==> src/rtl/dsa_ctrl_regs.sv <==
// rtl/dsa_ctrl_regs.sv - control/status register bank in front of the DSA core
//
// Ports:
//   clk, rst_n          clock, asynchronous active-low reset
//   i_addr              word address of the access
//   i_write, i_wdata    write strobe and data
//   i_read              read strobe
//   o_rdata             registered read data, held until the next read
//   o_rdata_valid       one-cycle qualifier for o_rdata
//   o_start             one-cycle run start pulse
//   o_step_trig         one-cycle step trigger pulse
//   o_mode_select       0 = SEQ, 1 = SIMD
//   o_step_mode         step mode enable
//   o_inv_scale         inverse scale, Q8.8
//   o_img_width         image width
//   o_img_height        image height
//   i_busy, i_done      DSA status levels
module dsa_ctrl_regs #(
    parameter logic [31:0] ID_VALUE      = 32'h05A0_0001,
    parameter logic [8:0]  DEF_WIDTH     = 9'd64,
    parameter logic [8:0]  DEF_HEIGHT    = 9'd64,
    parameter logic [15:0] DEF_INV_SCALE = 16'h0100
) (
    input  logic        clk,
    input  logic        rst_n,
    input  logic [3:0]  i_addr,
    input  logic        i_write,
    input  logic        i_read,
    input  logic [31:0] i_wdata,
    output logic [31:0] o_rdata,
    output logic        o_rdata_valid,
    output logic        o_start,
    output logic        o_mode_select,
    output logic        o_step_mode,
    output logic        o_step_trig,
    output logic [15:0] o_inv_scale,
    output logic [8:0]  o_img_width,
    output logic [8:0]  o_img_height,
    input  logic        i_busy,
    input  logic        i_done
);

    localparam logic [3:0] A_CTRL   = 4'd0;
    localparam logic [3:0] A_CMD    = 4'd1;
    localparam logic [3:0] A_STATUS = 4'd2;
    localparam logic [3:0] A_WIDTH  = 4'd3;
    localparam logic [3:0] A_HEIGHT = 4'd4;
    localparam logic [3:0] A_SCALE  = 4'd5;
    localparam logic [3:0] A_CYCLES = 4'd6;
    localparam logic [3:0] A_RUNS   = 4'd7;
    localparam logic [3:0] A_ID     = 4'd8;

    typedef enum logic [1:0] {
        ST_IDLE   = 2'd0,
        ST_LAUNCH = 2'd1,
        ST_RUN    = 2'd2
    } state_t;

    state_t      state;
    state_t      state_next;
    logic        pending;

    logic        done_q;
    logic        done_sticky;
    logic        err_sticky;
    logic [31:0] cycles;
    logic [15:0] runs;
    logic [31:0] rd_mux;

    // Only the low 16 write-data bits land anywhere.
    logic        unused_wdata;
    assign unused_wdata = &{1'b0, i_wdata[31:16]};

    logic locked;
    logic done_rise;
    logic cfg_wr;
    logic cmd_wr;
    logic cmd_start;
    logic cmd_step;
    logic cmd_clr;
    logic start_ok;
    logic err_set;
    logic step_ok;

    assign locked    = i_busy | pending;
    assign done_rise = i_done & ~done_q;

    assign cfg_wr    = i_write && (i_addr == A_CTRL || i_addr == A_WIDTH ||
                                   i_addr == A_HEIGHT || i_addr == A_SCALE);
    assign cmd_wr    = i_write && (i_addr == A_CMD);
    assign cmd_start = cmd_wr & i_wdata[0];
    // STEP is dropped whenever START shares the same write.
    assign cmd_step  = cmd_wr & i_wdata[1] & ~i_wdata[0];
    assign cmd_clr   = cmd_wr & i_wdata[2];

    assign start_ok  = cmd_start & ~locked & (o_img_width != 9'd0) & (o_img_height != 9'd0);
    assign err_set   = (cfg_wr & locked) | (cmd_start & ~start_ok);
    assign step_ok   = cmd_step & o_step_mode & locked;

    // Launch tracking: state register
    always_ff @(posedge clk or negedge rst_n) begin
        if (!rst_n) begin
            state <= ST_IDLE;
        end else begin
            state <= state_next;
        end
    end

    // Launch tracking: next state
    always_comb begin
        state_next = state;
        case (state)
            ST_IDLE: begin
                if (start_ok) state_next = ST_LAUNCH;
            end
            ST_LAUNCH: begin
                // A core that finishes without ever showing busy still ends the launch.
                if (i_busy)         state_next = ST_RUN;
                else if (done_rise) state_next = ST_IDLE;
            end
            ST_RUN: begin
                if (!i_busy) state_next = ST_IDLE;
            end
            default: state_next = ST_IDLE;
        endcase
    end

    // Launch tracking: outputs
    always_comb begin
        pending = 1'b0;
        if (state == ST_LAUNCH) pending = 1'b1;
    end

    // Configuration registers
    always_ff @(posedge clk or negedge rst_n) begin
        if (!rst_n) begin
            o_mode_select <= 1'b0;
            o_step_mode   <= 1'b0;
            o_img_width   <= DEF_WIDTH;
            o_img_height  <= DEF_HEIGHT;
            o_inv_scale   <= DEF_INV_SCALE;
        end else if (i_write && !locked) begin
            case (i_addr)
                A_CTRL: begin
                    o_mode_select <= i_wdata[0];
                    o_step_mode   <= i_wdata[1];
                end
                A_WIDTH:  o_img_width  <= i_wdata[8:0];
                A_HEIGHT: o_img_height <= i_wdata[8:0];
                A_SCALE:  o_inv_scale  <= i_wdata[15:0];
                default: ;
            endcase
        end
    end

    // Command pulses
    always_ff @(posedge clk or negedge rst_n) begin
        if (!rst_n) begin
            o_start     <= 1'b0;
            o_step_trig <= 1'b0;
        end else begin
            o_start     <= start_ok;
            o_step_trig <= step_ok;
        end
    end

    // Status flags and performance counters
    always_ff @(posedge clk or negedge rst_n) begin
        if (!rst_n) begin
            done_q      <= 1'b0;
            done_sticky <= 1'b0;
            err_sticky  <= 1'b0;
            cycles      <= 32'd0;
            runs        <= 16'd0;
        end else begin
            done_q <= i_done;

            // Set terms come last so they win over a same-cycle clear.
            if (cmd_clr) begin
                done_sticky <= 1'b0;
                err_sticky  <= 1'b0;
            end
            if (done_rise) done_sticky <= 1'b1;
            if (err_set)   err_sticky  <= 1'b1;

            if (start_ok) begin
                cycles <= 32'd0;
            end else if (i_busy && cycles != 32'hFFFF_FFFF) begin
                cycles <= cycles + 32'd1;
            end

            if (done_rise && runs != 16'hFFFF) begin
                runs <= runs + 16'd1;
            end
        end
    end

    // Read mux sees pre-write register values, so read-during-write returns old data.
    always_comb begin
        rd_mux = 32'd0;
        case (i_addr)
            A_CTRL:   rd_mux = {30'd0, o_step_mode, o_mode_select};
            A_STATUS: rd_mux = {28'd0, pending, err_sticky, done_sticky, i_busy};
            A_WIDTH:  rd_mux = {23'd0, o_img_width};
            A_HEIGHT: rd_mux = {23'd0, o_img_height};
            A_SCALE:  rd_mux = {16'd0, o_inv_scale};
            A_CYCLES: rd_mux = cycles;
            A_RUNS:   rd_mux = {16'd0, runs};
            A_ID:     rd_mux = ID_VALUE;
            default:  rd_mux = 32'd0;
        endcase
    end

    always_ff @(posedge clk or negedge rst_n) begin
        if (!rst_n) begin
            o_rdata       <= 32'd0;
            o_rdata_valid <= 1'b0;
        end else begin
            o_rdata_valid <= i_read;
            if (i_read) o_rdata <= rd_mux;
        end
    end

endmodule
==> config.mk <==
export PLATFORM = asap7
export DESIGN_NAME = dsa_ctrl_regs
export DESIGN_NICKNAME = d
export VERILOG_FILES = /design/src/rtl/dsa_ctrl_regs.sv
export SDC_FILE = /design/constraint.sdc
export NUM_CORES = 1
export LEC_CHECK = 0
export BUFFER_PORTS_ARGS = -buffer_cell BUFx2_ASAP7_75t_R
export CELL_PAD_IN_SITES_DETAIL_PLACEMENT = 1
export CELL_PAD_IN_SITES_GLOBAL_PLACEMENT = 2
export CORE_ASPECT_RATIO = 0.7
export CORE_MARGIN = 1.5
export CORE_UTILIZATION = 39
export CORNER = BC
export CTS_CLUSTER_DIAMETER = 50
export DETAILED_ROUTE_END_ITERATION = 8
export PLACE_DENSITY = 0.93
export SLEW_MARGIN = 20
export SYNTH_ARGS = -nofsm -noshare
export SYNTH_HDL_FRONTEND = slang
export SYNTH_SLANG_ARGS = --single-unit
==> constraint.sdc <==
# times in ps, capacitances in fF
create_clock -name clk -period 310 [get_ports clk]
set_input_delay 15.5 -clock clk [delete_from_list [all_inputs] [get_ports clk]]
set_output_delay 15.5 -clock clk [all_outputs]
set_load 0.5 [all_outputs]
==> flow_summary.json, run 1 <==
{
  "drive_gt1_share_pct": 32.7,
  "route.detailed.drc": 0,
  "avgViaCountPerCell": 7.17,
  "tritoncts": "built",
  "setup_violations": 0,
  "placement_rows": 47,
  "ctsResizeCount": 0,
  "p_total_mw": 1.86,
  "ys_warn_count": 1,
  "synthDistinctLibCells": 35,
  "detailroute.via_count": 7322,
  "yosys_most_used_dff": "DFFASRHQNx1_ASAP7_75t_R",
  "cts_post_setup_buffers_inserted": 0,
  "floorplan.core_area_um2": 234,
  "slew_violations": 0,
  "global_placement_routability_congestion": 0.555,
  "critical_path.startpoint_type": "flop",
  "dp_hpwl_um": 1650,
  "grt_remaining_overflow": 0,
  "fp.dieArea_um2": 344,
  "postLayoutCoreUtil_pct": 50.2,
  "cts_root_buf": "BUFx4_ASAP7_75t_R",
  "fmax_mhz": 3670,
  "arrival_ps": 319,
  "post_drt_antenna_nets": 0,
  "synth_top_area_share_pct": 50.2,
  "flow.area_growth_from_synthesis_pct": 25.5,
  "initial_core_util_pct": 40.0,
  "max-vdd-ir-drop_uv": 4850,
  "cts_hold_buffers": 73,
  "first_pass_iters": 4,
  "worstSkewPairLatency_ps": 64,
  "yosys.cell_count.top_type": "DFFASRHQNx1_ASAP7_75t_R",
  "p_per_area_mw_per_mm2": 15800,
  "cts_buffer_depth": 2,
  "die_h_um": 16.0,
  "timing_worst_slew_pin_value_ps": 168,
  "grt_setup_unrepaired": "no",
  "postRouteWirelength_um": 2370,
  "gate_count_post_synth": 629,
  "outcome": "finished clean",
  "mappedNetlistArea_um2": 93.7,
  "cts_inserted_buffers": 17,
  "synth.largest_area_cell": "DFFASRHQNx1_ASAP7_75t_R",
  "fin_ws_ps": 37.7,
  "seq_area_frac_synth_pct": 50.2,
  "timing.final.crit_period_ps": 272,
  "final.setup.tns_ps": 0,
  "first_global_vias": 6742,
  "ranking_of_synthesized_cells_by_area": "DFFASRHQNx1_ASAP7_75t_R, INVx1_ASAP7_75t_R, AO21x1_ASAP7_75t_R, NOR2x1_ASAP7_75t_R, OAI21x1_ASAP7_75t_R",
  "htreeDepth": 4,
  "clock-skew-final_ps": 5.52,
  "crit_path_max_fanout": 14,
  "criticalPathCategory": "flop to flop",
  "port_buffers": 96,
  "clock-sinks": 124,
  "largest_net_degree_at_the_start_of_global_routing": 50,
  "io_pins": 113,
  "cp_capture_type": "flop",
  "clk_transition_reported_paths_ps": 13,
  "yosys_register_bits": 124,
  "dpl_worst_slack_ps": 43.3,
  "detail_route.iter0.violations": 194,
  "fp.dieW_um": 21.5,
  "antennaDiodeCount": 0,
  "max_slew_margin_pct": 47.5,
  "max_cap_viol_count": 0,
  "avgRoutedWirePerCell_um": 2.32,
  "syn-mean-instance-area_um2": 0.149,
  "worst_ep_required_time_ps": 357,
  "gr-usage-all-layers_pct": 8.24,
  "worstHoldPathType": "input pin to flop",
  "ys_async_rst_share_pct": 100,
  "grt_first_pass_wirelength_um": 3630,
  "finalHoldViolCount": 0,
  "leakagePower_nw": 57.4,
  "timing.final.crit_share_pct": 87.8,
  "most_common_library_cells_after_synthesis": "DFFASRHQNx1_ASAP7_75t_R, INVx1_ASAP7_75t_R, AO21x1_ASAP7_75t_R",
  "finish.net_count": 957
}
flip-flops by register name, indices dropped and copies added, names as in the netlist:
register       count
cycles            32
done_q             1
done_sticky        1
err_sticky         1
o_img_height       9
o_img_width        9
o_inv_scale       16
o_mode_select      1
o_rdata           32
o_rdata_valid      1
o_start            1
o_step_mode        1
o_step_trig        1
runs              16
state              2
critical path, stage by stage (launching register included):
cell and delay (ps):
DFFASRHQNx1_ASAP7_75t_R 53, OR5x1_ASAP7_75t_R 47, OR4x1_ASAP7_75t_R 47, OAI21x1_ASAP7_75t_R 49, OR5x1_ASAP7_75t_R 32, XOR2x2_ASAP7_75t_R 25
area by class of cell:
type	count	area (µm²)
Fill cell	1547	117
Sequential cell	124	47.0
Multi-Input combinational cell	364	39.1
Timing Repair Buffer	179	13.2
Tie cell	124	5.42
Clock buffer	24	4.84
Inverter	105	4.61
Tap cell	94	2.74
Clock inverter	7	0.583
kinds of logic (layout without fill, tap and decap cells):
kind of cell    count (synthesis)  count (layout)  share of synthesized area (%)
simple gates                  190             190                           19.3
compound gates                161             161                           20.2
buf+inv                       140             315                           8.03
xor+xnor                       13              13                           2.23
flops                         124             124                           50.2
other cells                     1             124                         0.0467
through the flow:
| stage | hold slack [ps] | instance area (µm²) | std cells |
|---|---|---|---|
| 6_report | 2.92 | 118 | 1021 |
| 3_5_place_dp | 18.3 | 107 | 915 |
| 3_3_place_gp | 18.4 | 107 | 915 |
| 5_1_grt | 0.539 | 118 | 1021 |
| 2_1_floorplan | -10.3 | 99.1 | 752 |
| 4_1_cts | 0.141 | 117 | 1019 |
routing by layer:
layer  wire length (µm)  track usage, %
M2                  949            20.4
M3                 1120            15.5
M4                  238            2.56
M5                   56            1.95
M6                    0               0
M7                    0               0
cell usage in the layout (no fill, tap or decap), drive strengths merged, types with 3 or more instances in the layout:
cell type,n
BUF,203
DFFASRHQN,124
TIEHI,124
INV,112
AO21,48
NOR2,44
OR3,36
OAI21,31
AND3,23
NAND2,22
OA21,18
OA222,16
OR4,15
AOI21,15
OA211,13
XOR2,12
OR5,10
OR2,10
OA22,9
NOR3,9
AND2,8
AND4,8
AND5,4
AOI211,3
power breakdown:
group / internal [mW] / switching, mW / total [mW]
clock network: 0.451 / 0.262 / 0.712
registers: 0.619 / 0.117 / 0.736
logic: 0.228 / 0.186 / 0.415
path summary, 6_finish.rpt:
check	from	end	slack, ps	depth (start not counted)
setup / recovery	runs[3]$_DFFE_PN0P_	runs[4]$_DFFE_PN0P_	38	5
hold / removal	i_done	done_q$_DFF_PN0_	3	5
setup reg to reg	runs[3]$_DFFE_PN0P_	runs[4]$_DFFE_PN0P_	38	5
hold reg to reg	o_rdata[22]$_DFFE_PN0P_	o_rdata[22]$_DFFE_PN0P_	38	1
max in group asynchronous	rst_n	o_inv_scale[8]$_DFFE_PN1P_	211	6
min in group asynchronous	rst_n	o_img_height[6]$_DFFE_PN1P_	10	6
Power figures use the tool's default switching activity.
==> run 2: changes to the inputs <==
- BUFFER_PORTS_ARGS: -buffer_cell BUFx2_ASAP7_75t_R -> default
- CORE_UTILIZATION: 39 -> 43
- DONT_BUFFER_PORTS: default -> 1
- SKIP_CTS_REPAIR_TIMING: default -> 1
==> flow_summary.json, run 2 (synthesized netlist as in run 1, its figures left out) <==
{
  "dpl_worst_slack_ps": 41.3,
  "detailroute.via_count": 7091,
  "floorplan.core_area_um2": 214,
  "avgViaCountPerCell": 7.43,
  "arrival_ps": 321,
  "dp_hpwl_um": 1610,
  "largest_registers": "cycles: 32 flops, o_rdata: 32 flops",
  "cts_root_buf": "BUFx4_ASAP7_75t_R",
  "p_per_area_mw_per_mm2": 15900,
  "fin_ws_ps": 37.4,
  "first_pass_iters": 4,
  "finalHoldViolCount": 0,
  "leakagePower_nw": 54.2,
  "timing_worst_slew_pin_value_ps": 199,
  "placed_cell_area_um2": 99.3,
  "grt_first_pass_wirelength_um": 3440,
  "criticalPathCategory": "flop to flop",
  "placement_rows": 45,
  "cp_capture_type": "flop",
  "detail_route.iter0.violations": 254,
  "fmax_mhz": 3670,
  "worstSkewPairLatency_ps": 63,
  "finish.net_count": 894,
  "grt_remaining_overflow": 0,
  "initial_core_util_pct": 43.8,
  "global_placement_routability_congestion": 0.563,
  "fp.dieW_um": 20.6,
  "gr-usage-all-layers_pct": 8.65,
  "outcome": "finished clean",
  "clk_transition_reported_paths_ps": 13,
  "slew_violations": 0,
  "fp.dieArea_um2": 317,
  "post_drt_antenna_nets": 0,
  "postRouteWirelength_um": 2410,
  "grt_setup_unrepaired": "no",
  "first_global_vias": 6071,
  "most_frequent_cells_in_the_layout": "DFFASRHQNx1_ASAP7_75t_R, TIEHIx1_ASAP7_75t_R, BUFx2_ASAP7_75t_R",
  "worstHoldPathType": "input pin to flop",
  "final.setup.tns_ps": 0,
  "max_cap_viol_count": 0,
  "tritoncts": "built",
  "worst_ep_required_time_ps": 358,
  "layout.cell_area.non_filler_um2": 113,
  "die_h_um": 15.3,
  "drive_gt1_share_pct": 27.9,
  "max_slew_margin_pct": 37.9,
  "avgRoutedWirePerCell_um": 2.53,
  "flow.area_growth_from_synthesis_pct": 20.3,
  "max-vdd-ir-drop_uv": 5090,
  "critical_path.startpoint_type": "flop",
  "clock-sinks": 124,
  "timing.final.crit_share_pct": 87.9,
  "largest_net_degree_at_the_start_of_global_routing": 125,
  "port_buffers": 0,
  "clock-skew-final_ps": 4.24,
  "crit_path_max_fanout": 14,
  "postLayoutCoreUtil_pct": 52.7,
  "cts_buffer_depth": 2,
  "cts_inserted_buffers": 17,
  "setup_violations": 0,
  "antennaDiodeCount": 0,
  "route.detailed.drc": 0,
  "htreeDepth": 4,
  "timing.final.crit_period_ps": 273,
  "io_pins": 113
}
==> run 2: cell types whose count changed in the layout (fill, tap and decap cells not counted) <==
cell | before | now
BUFx2_ASAP7_75t_R | 171 | 110
BUFx8_ASAP7_75t_R | 0 | 2
BUFx3_ASAP7_75t_R | 8 | 6
INVx3_ASAP7_75t_R | 3 | 1
INVx5_ASAP7_75t_R | 1 | 6
BUFx12_ASAP7_75t_R | 6 | 3
BUFx6f_ASAP7_75t_R | 1 | 0
==> run 2: where the power goes <==
group	internal [mW]	leakage (nW)	switching [mW]
clock network	0.409	4.82	0.279
logic	0.193	34.8	0.175
registers	0.619	14.6	0.117
==> run 2: path summary, 6_finish.rpt <==
check | from | end | slack [ps] | cells after the start
worst max-delay path | runs[1]$_DFFE_PN0P_ | runs[4]$_DFFE_PN0P_ | 37 | 5
worst min-delay path | i_addr[2] | o_img_height[1]$_DFFE_PN0P_ | 2 | 2
worst max register to register | runs[1]$_DFFE_PN0P_ | runs[4]$_DFFE_PN0P_ | 37 | 5
worst min register to register | o_rdata[19]$_DFFE_PN0P_ | o_rdata[19]$_DFFE_PN0P_ | 38 | 1
max in group asynchronous | rst_n | o_inv_scale[8]$_DFFE_PN1P_ | 179 | 5
min in group asynchronous | rst_n | cycles[13]$_DFFE_PN0P_ | 2 | 4
==> run 2: per-stage QoR <==
step / hold WS, ps / cells / power (mW)
finish: 1.89 / 955 / 1.79
global route: 0.492 / 955 / 1.84
CTS: -60.7 / 845 / 1.71
detailed placement: 5.70 / 813 / 1.03
global placement: 5.71 / 813 / 1.02
floorplan: -10.3 / 752 / 0.990
==> run 2: layout make-up <==
cell class	instances	area (µm²)
clock inverters	10	0.948
inverters	105	4.61
clock buffers	22	4.32
multi-input cells	364	39.1
flip-flops and latches	124	47.0
well taps	90	2.62
tie cells	124	5.42
repair buffers	116	8.65
fillers	1407	101
==> run 2: worst max-delay path, stage by stage, from the launching register on <==
cell and delay, ps:
DFFASRHQNx1_ASAP7_75t_R 56, OR5x1_ASAP7_75t_R 45, OR4x1_ASAP7_75t_R 47, OAI21x1_ASAP7_75t_R 50
OR5x1_ASAP7_75t_R 32, XOR2x2_ASAP7_75t_R 25
==> run 2: layer usage <==
| metal | track usage, % | vias up | routed length, µm |
|---|---|---|---|
| M1 | - | 2480 | - |
| M2 | 19.7 | 4048 | 890 |
| M3 | 17.2 | 490 | 1200 |
| M4 | 3.46 | 73 | 268 |
| M5 | 1.78 | 0 | 52 |
| M6 | 0 | 0 | 0 |
| M7 | 0 | - | 0 |
==> run 3: changes to the inputs <==
- CELL_PAD_IN_SITES_DETAIL_PLACEMENT: 1 -> default
- CELL_PAD_IN_SITES_GLOBAL_PLACEMENT: 2 -> default
- CORE_UTILIZATION: 43 -> 55
- CTS_CLUSTER_DIAMETER: 50 -> default
- PLACE_DENSITY: 0.93 -> 0.84
==> flow_summary.json, run 3 (synthesized netlist as in run 1, its figures left out) <==
{
  "avgRoutedWirePerCell_um": 2.33,
  "worstSkewPairLatency_ps": 64,
  "r2r_slack_ps": 34,
  "dpl_worst_slack_ps": 44.9,
  "largest_net_degree_at_the_start_of_global_routing": 125,
  "hold-path-cell-count": 2,
  "p_total_mw": 1.79,
  "hold-path-endpoint": "o_img_height[0]$_DFFE_PN0P_",
  "route.detailed.drc": 0,
  "grt_first_pass_wirelength_um": 3150,
  "fmax_mhz": 3620,
  "max-vdd-ir-drop_uv": 6280,
  "postRouteWirelength_um": 2210,
  "cts_root_buf": "BUFx4_ASAP7_75t_R",
  "initial_core_util_pct": 57.2,
  "drive_gt1_share_pct": 28.4,
  "timing_worst_slew_pin_value_ps": 278,
  "worst_ep_required_time_ps": 358,
  "die_h_um": 13.9,
  "tritoncts": "built",
  "worstHoldPathType": "input pin to flop",
  "dr_wl_m3_um": 1080,
  "leakagePower_nw": 54.5,
  "io_pins": 113,
  "grt_setup_unrepaired": "no",
  "dp_hpwl_um": 1470,
  "clk_transition_reported_paths_ps": 12,
  "placed_cell_area_um2": 99.0,
  "crit_path_max_fanout": 14,
  "fp.dieArea_um2": 259,
  "post_drt_antenna_nets": 0,
  "postLayoutCoreUtil_pct": 69.0,
  "cts_buffer_depth": 2,
  "clock-sinks": 124,
  "crit_start": "runs[1]$_DFFE_PN0P_",
  "setup_violations": 0,
  "timing.final.crit_period_ps": 276,
  "grt_remaining_overflow": 0,
  "critical_hold_path_startpoint": "i_addr[2]",
  "first_pass_iters": 4,
  "crit-reg2reg-launch": "runs[1]$_DFFE_PN0P_",
  "placement_rows": 39,
  "global_placement_routability_congestion": 0.563,
  "detailroute.via_count": 7090,
  "max_cap_viol_count": 0,
  "flow.area_growth_from_synthesis_pct": 20.6,
  "p_per_area_mw_per_mm2": 15900,
  "max_slew_margin_pct": 13.2,
  "finalHoldViolCount": 2,
  "fin_ws_ps": 33.9,
  "fp.dieW_um": 18.6,
  "timing.rr.end": "runs[4]$_DFFE_PN0P_",
  "final.setup.tns_ps": 0,
  "critical_path.startpoint_type": "flop",
  "criticalPathCategory": "flop to flop",
  "first_global_vias": 5891,
  "finish.net_count": 901,
  "port_buffers": 0,
  "largest_registers": "cycles: 32 flops, o_rdata: 32 flops",
  "timing.final.crit_share_pct": 89.1,
  "arrival_ps": 324,
  "m2Wirelength_um": 709,
  "antennaDiodeCount": 0,
  "cts_inserted_buffers": 17,
  "floorplan.core_area_um2": 164,
  "m4_length_um": 344,
  "layout.cell_area.non_filler_um2": 113,
  "gr-usage-all-layers_pct": 9.50,
  "outcome": "finished with violations",
  "clock-skew-final_ps": 5.68,
  "slew_violations": 0,
  "avgViaCountPerCell": 7.46,
  "detail_route.iter0.violations": 245,
  "most_frequent_cells_in_the_layout": "DFFASRHQNx1_ASAP7_75t_R, TIEHIx1_ASAP7_75t_R, BUFx2_ASAP7_75t_R",
  "failing_checks": "negative hold slack",
  "cp_capture_type": "flop",
  "reg2reg_depth": 5,
  "htreeDepth": 4,
  "worst_hold_margin_ps": -0.835
}
-- run 3: metrics by stage --
step	hold WS (ps)	cells
3_3_place_gp	5.71	802
6_report	-0.835	950
5_1_grt	0.599	950
4_1_cts	-62.5	834
3_5_place_dp	5.67	802
2_1_floorplan	-10.3	752
-- run 3: worst max-delay path by stage --
stage                                     end  slack (ps)
after detailed placement  runs[4]$_DFFE_PN0P_          45
after global placement    runs[4]$_DFFE_PN0P_          50
after global routing      runs[4]$_DFFE_PN0P_          31
final                     runs[4]$_DFFE_PN0P_          34
after floorplan           runs[2]$_DFFE_PN0P_          76
after CTS                 runs[4]$_DFFE_PN0P_          42
-- run 3: report_power, final --
group,switching (mW),leakage (nW),total (mW),internal (mW)
logic,0.177,35.1,0.376,0.199
clock network,0.276,4.77,0.681,0.406
registers,0.115,14.6,0.734,0.619
total,0.568,54.5,1.79,1.22
-- run 3: final cells by class --
type | instances | area [µm²]
Sequential cell | 124 | 47.0
Tie cell | 124 | 5.42
Multi-Input combinational cell | 364 | 39.1
Inverter | 105 | 4.61
Clock inverter | 11 | 1.18
Fill cell | 711 | 50.8
Timing Repair Buffer | 123 | 9.17
Tap cell | 78 | 2.27
Clock buffer | 21 | 4.24
-- run 3: layer usage --
layer / track usage [%] / part of all wire, % / up-vias
M1: - / - / 2494
M2: 22.3 / 32 / 3855
M3: 17.7 / 49 / 650
M4: 4.20 / 16 / 91
M5: 2.85 / 3.2 / 0
M6: 0 / 0 / 0
M7: 0 / 0 / -
-- run 3: worst max-delay path, stage by stage (launching register included) --
cell and delay [ps]:
DFFASRHQNx1_ASAP7_75t_R 55, OR5x1_ASAP7_75t_R 46, OR4x1_ASAP7_75t_R 47, OAI21x1_ASAP7_75t_R 49, OR5x1_ASAP7_75t_R 33, XOR2x2_ASAP7_75t_R 26
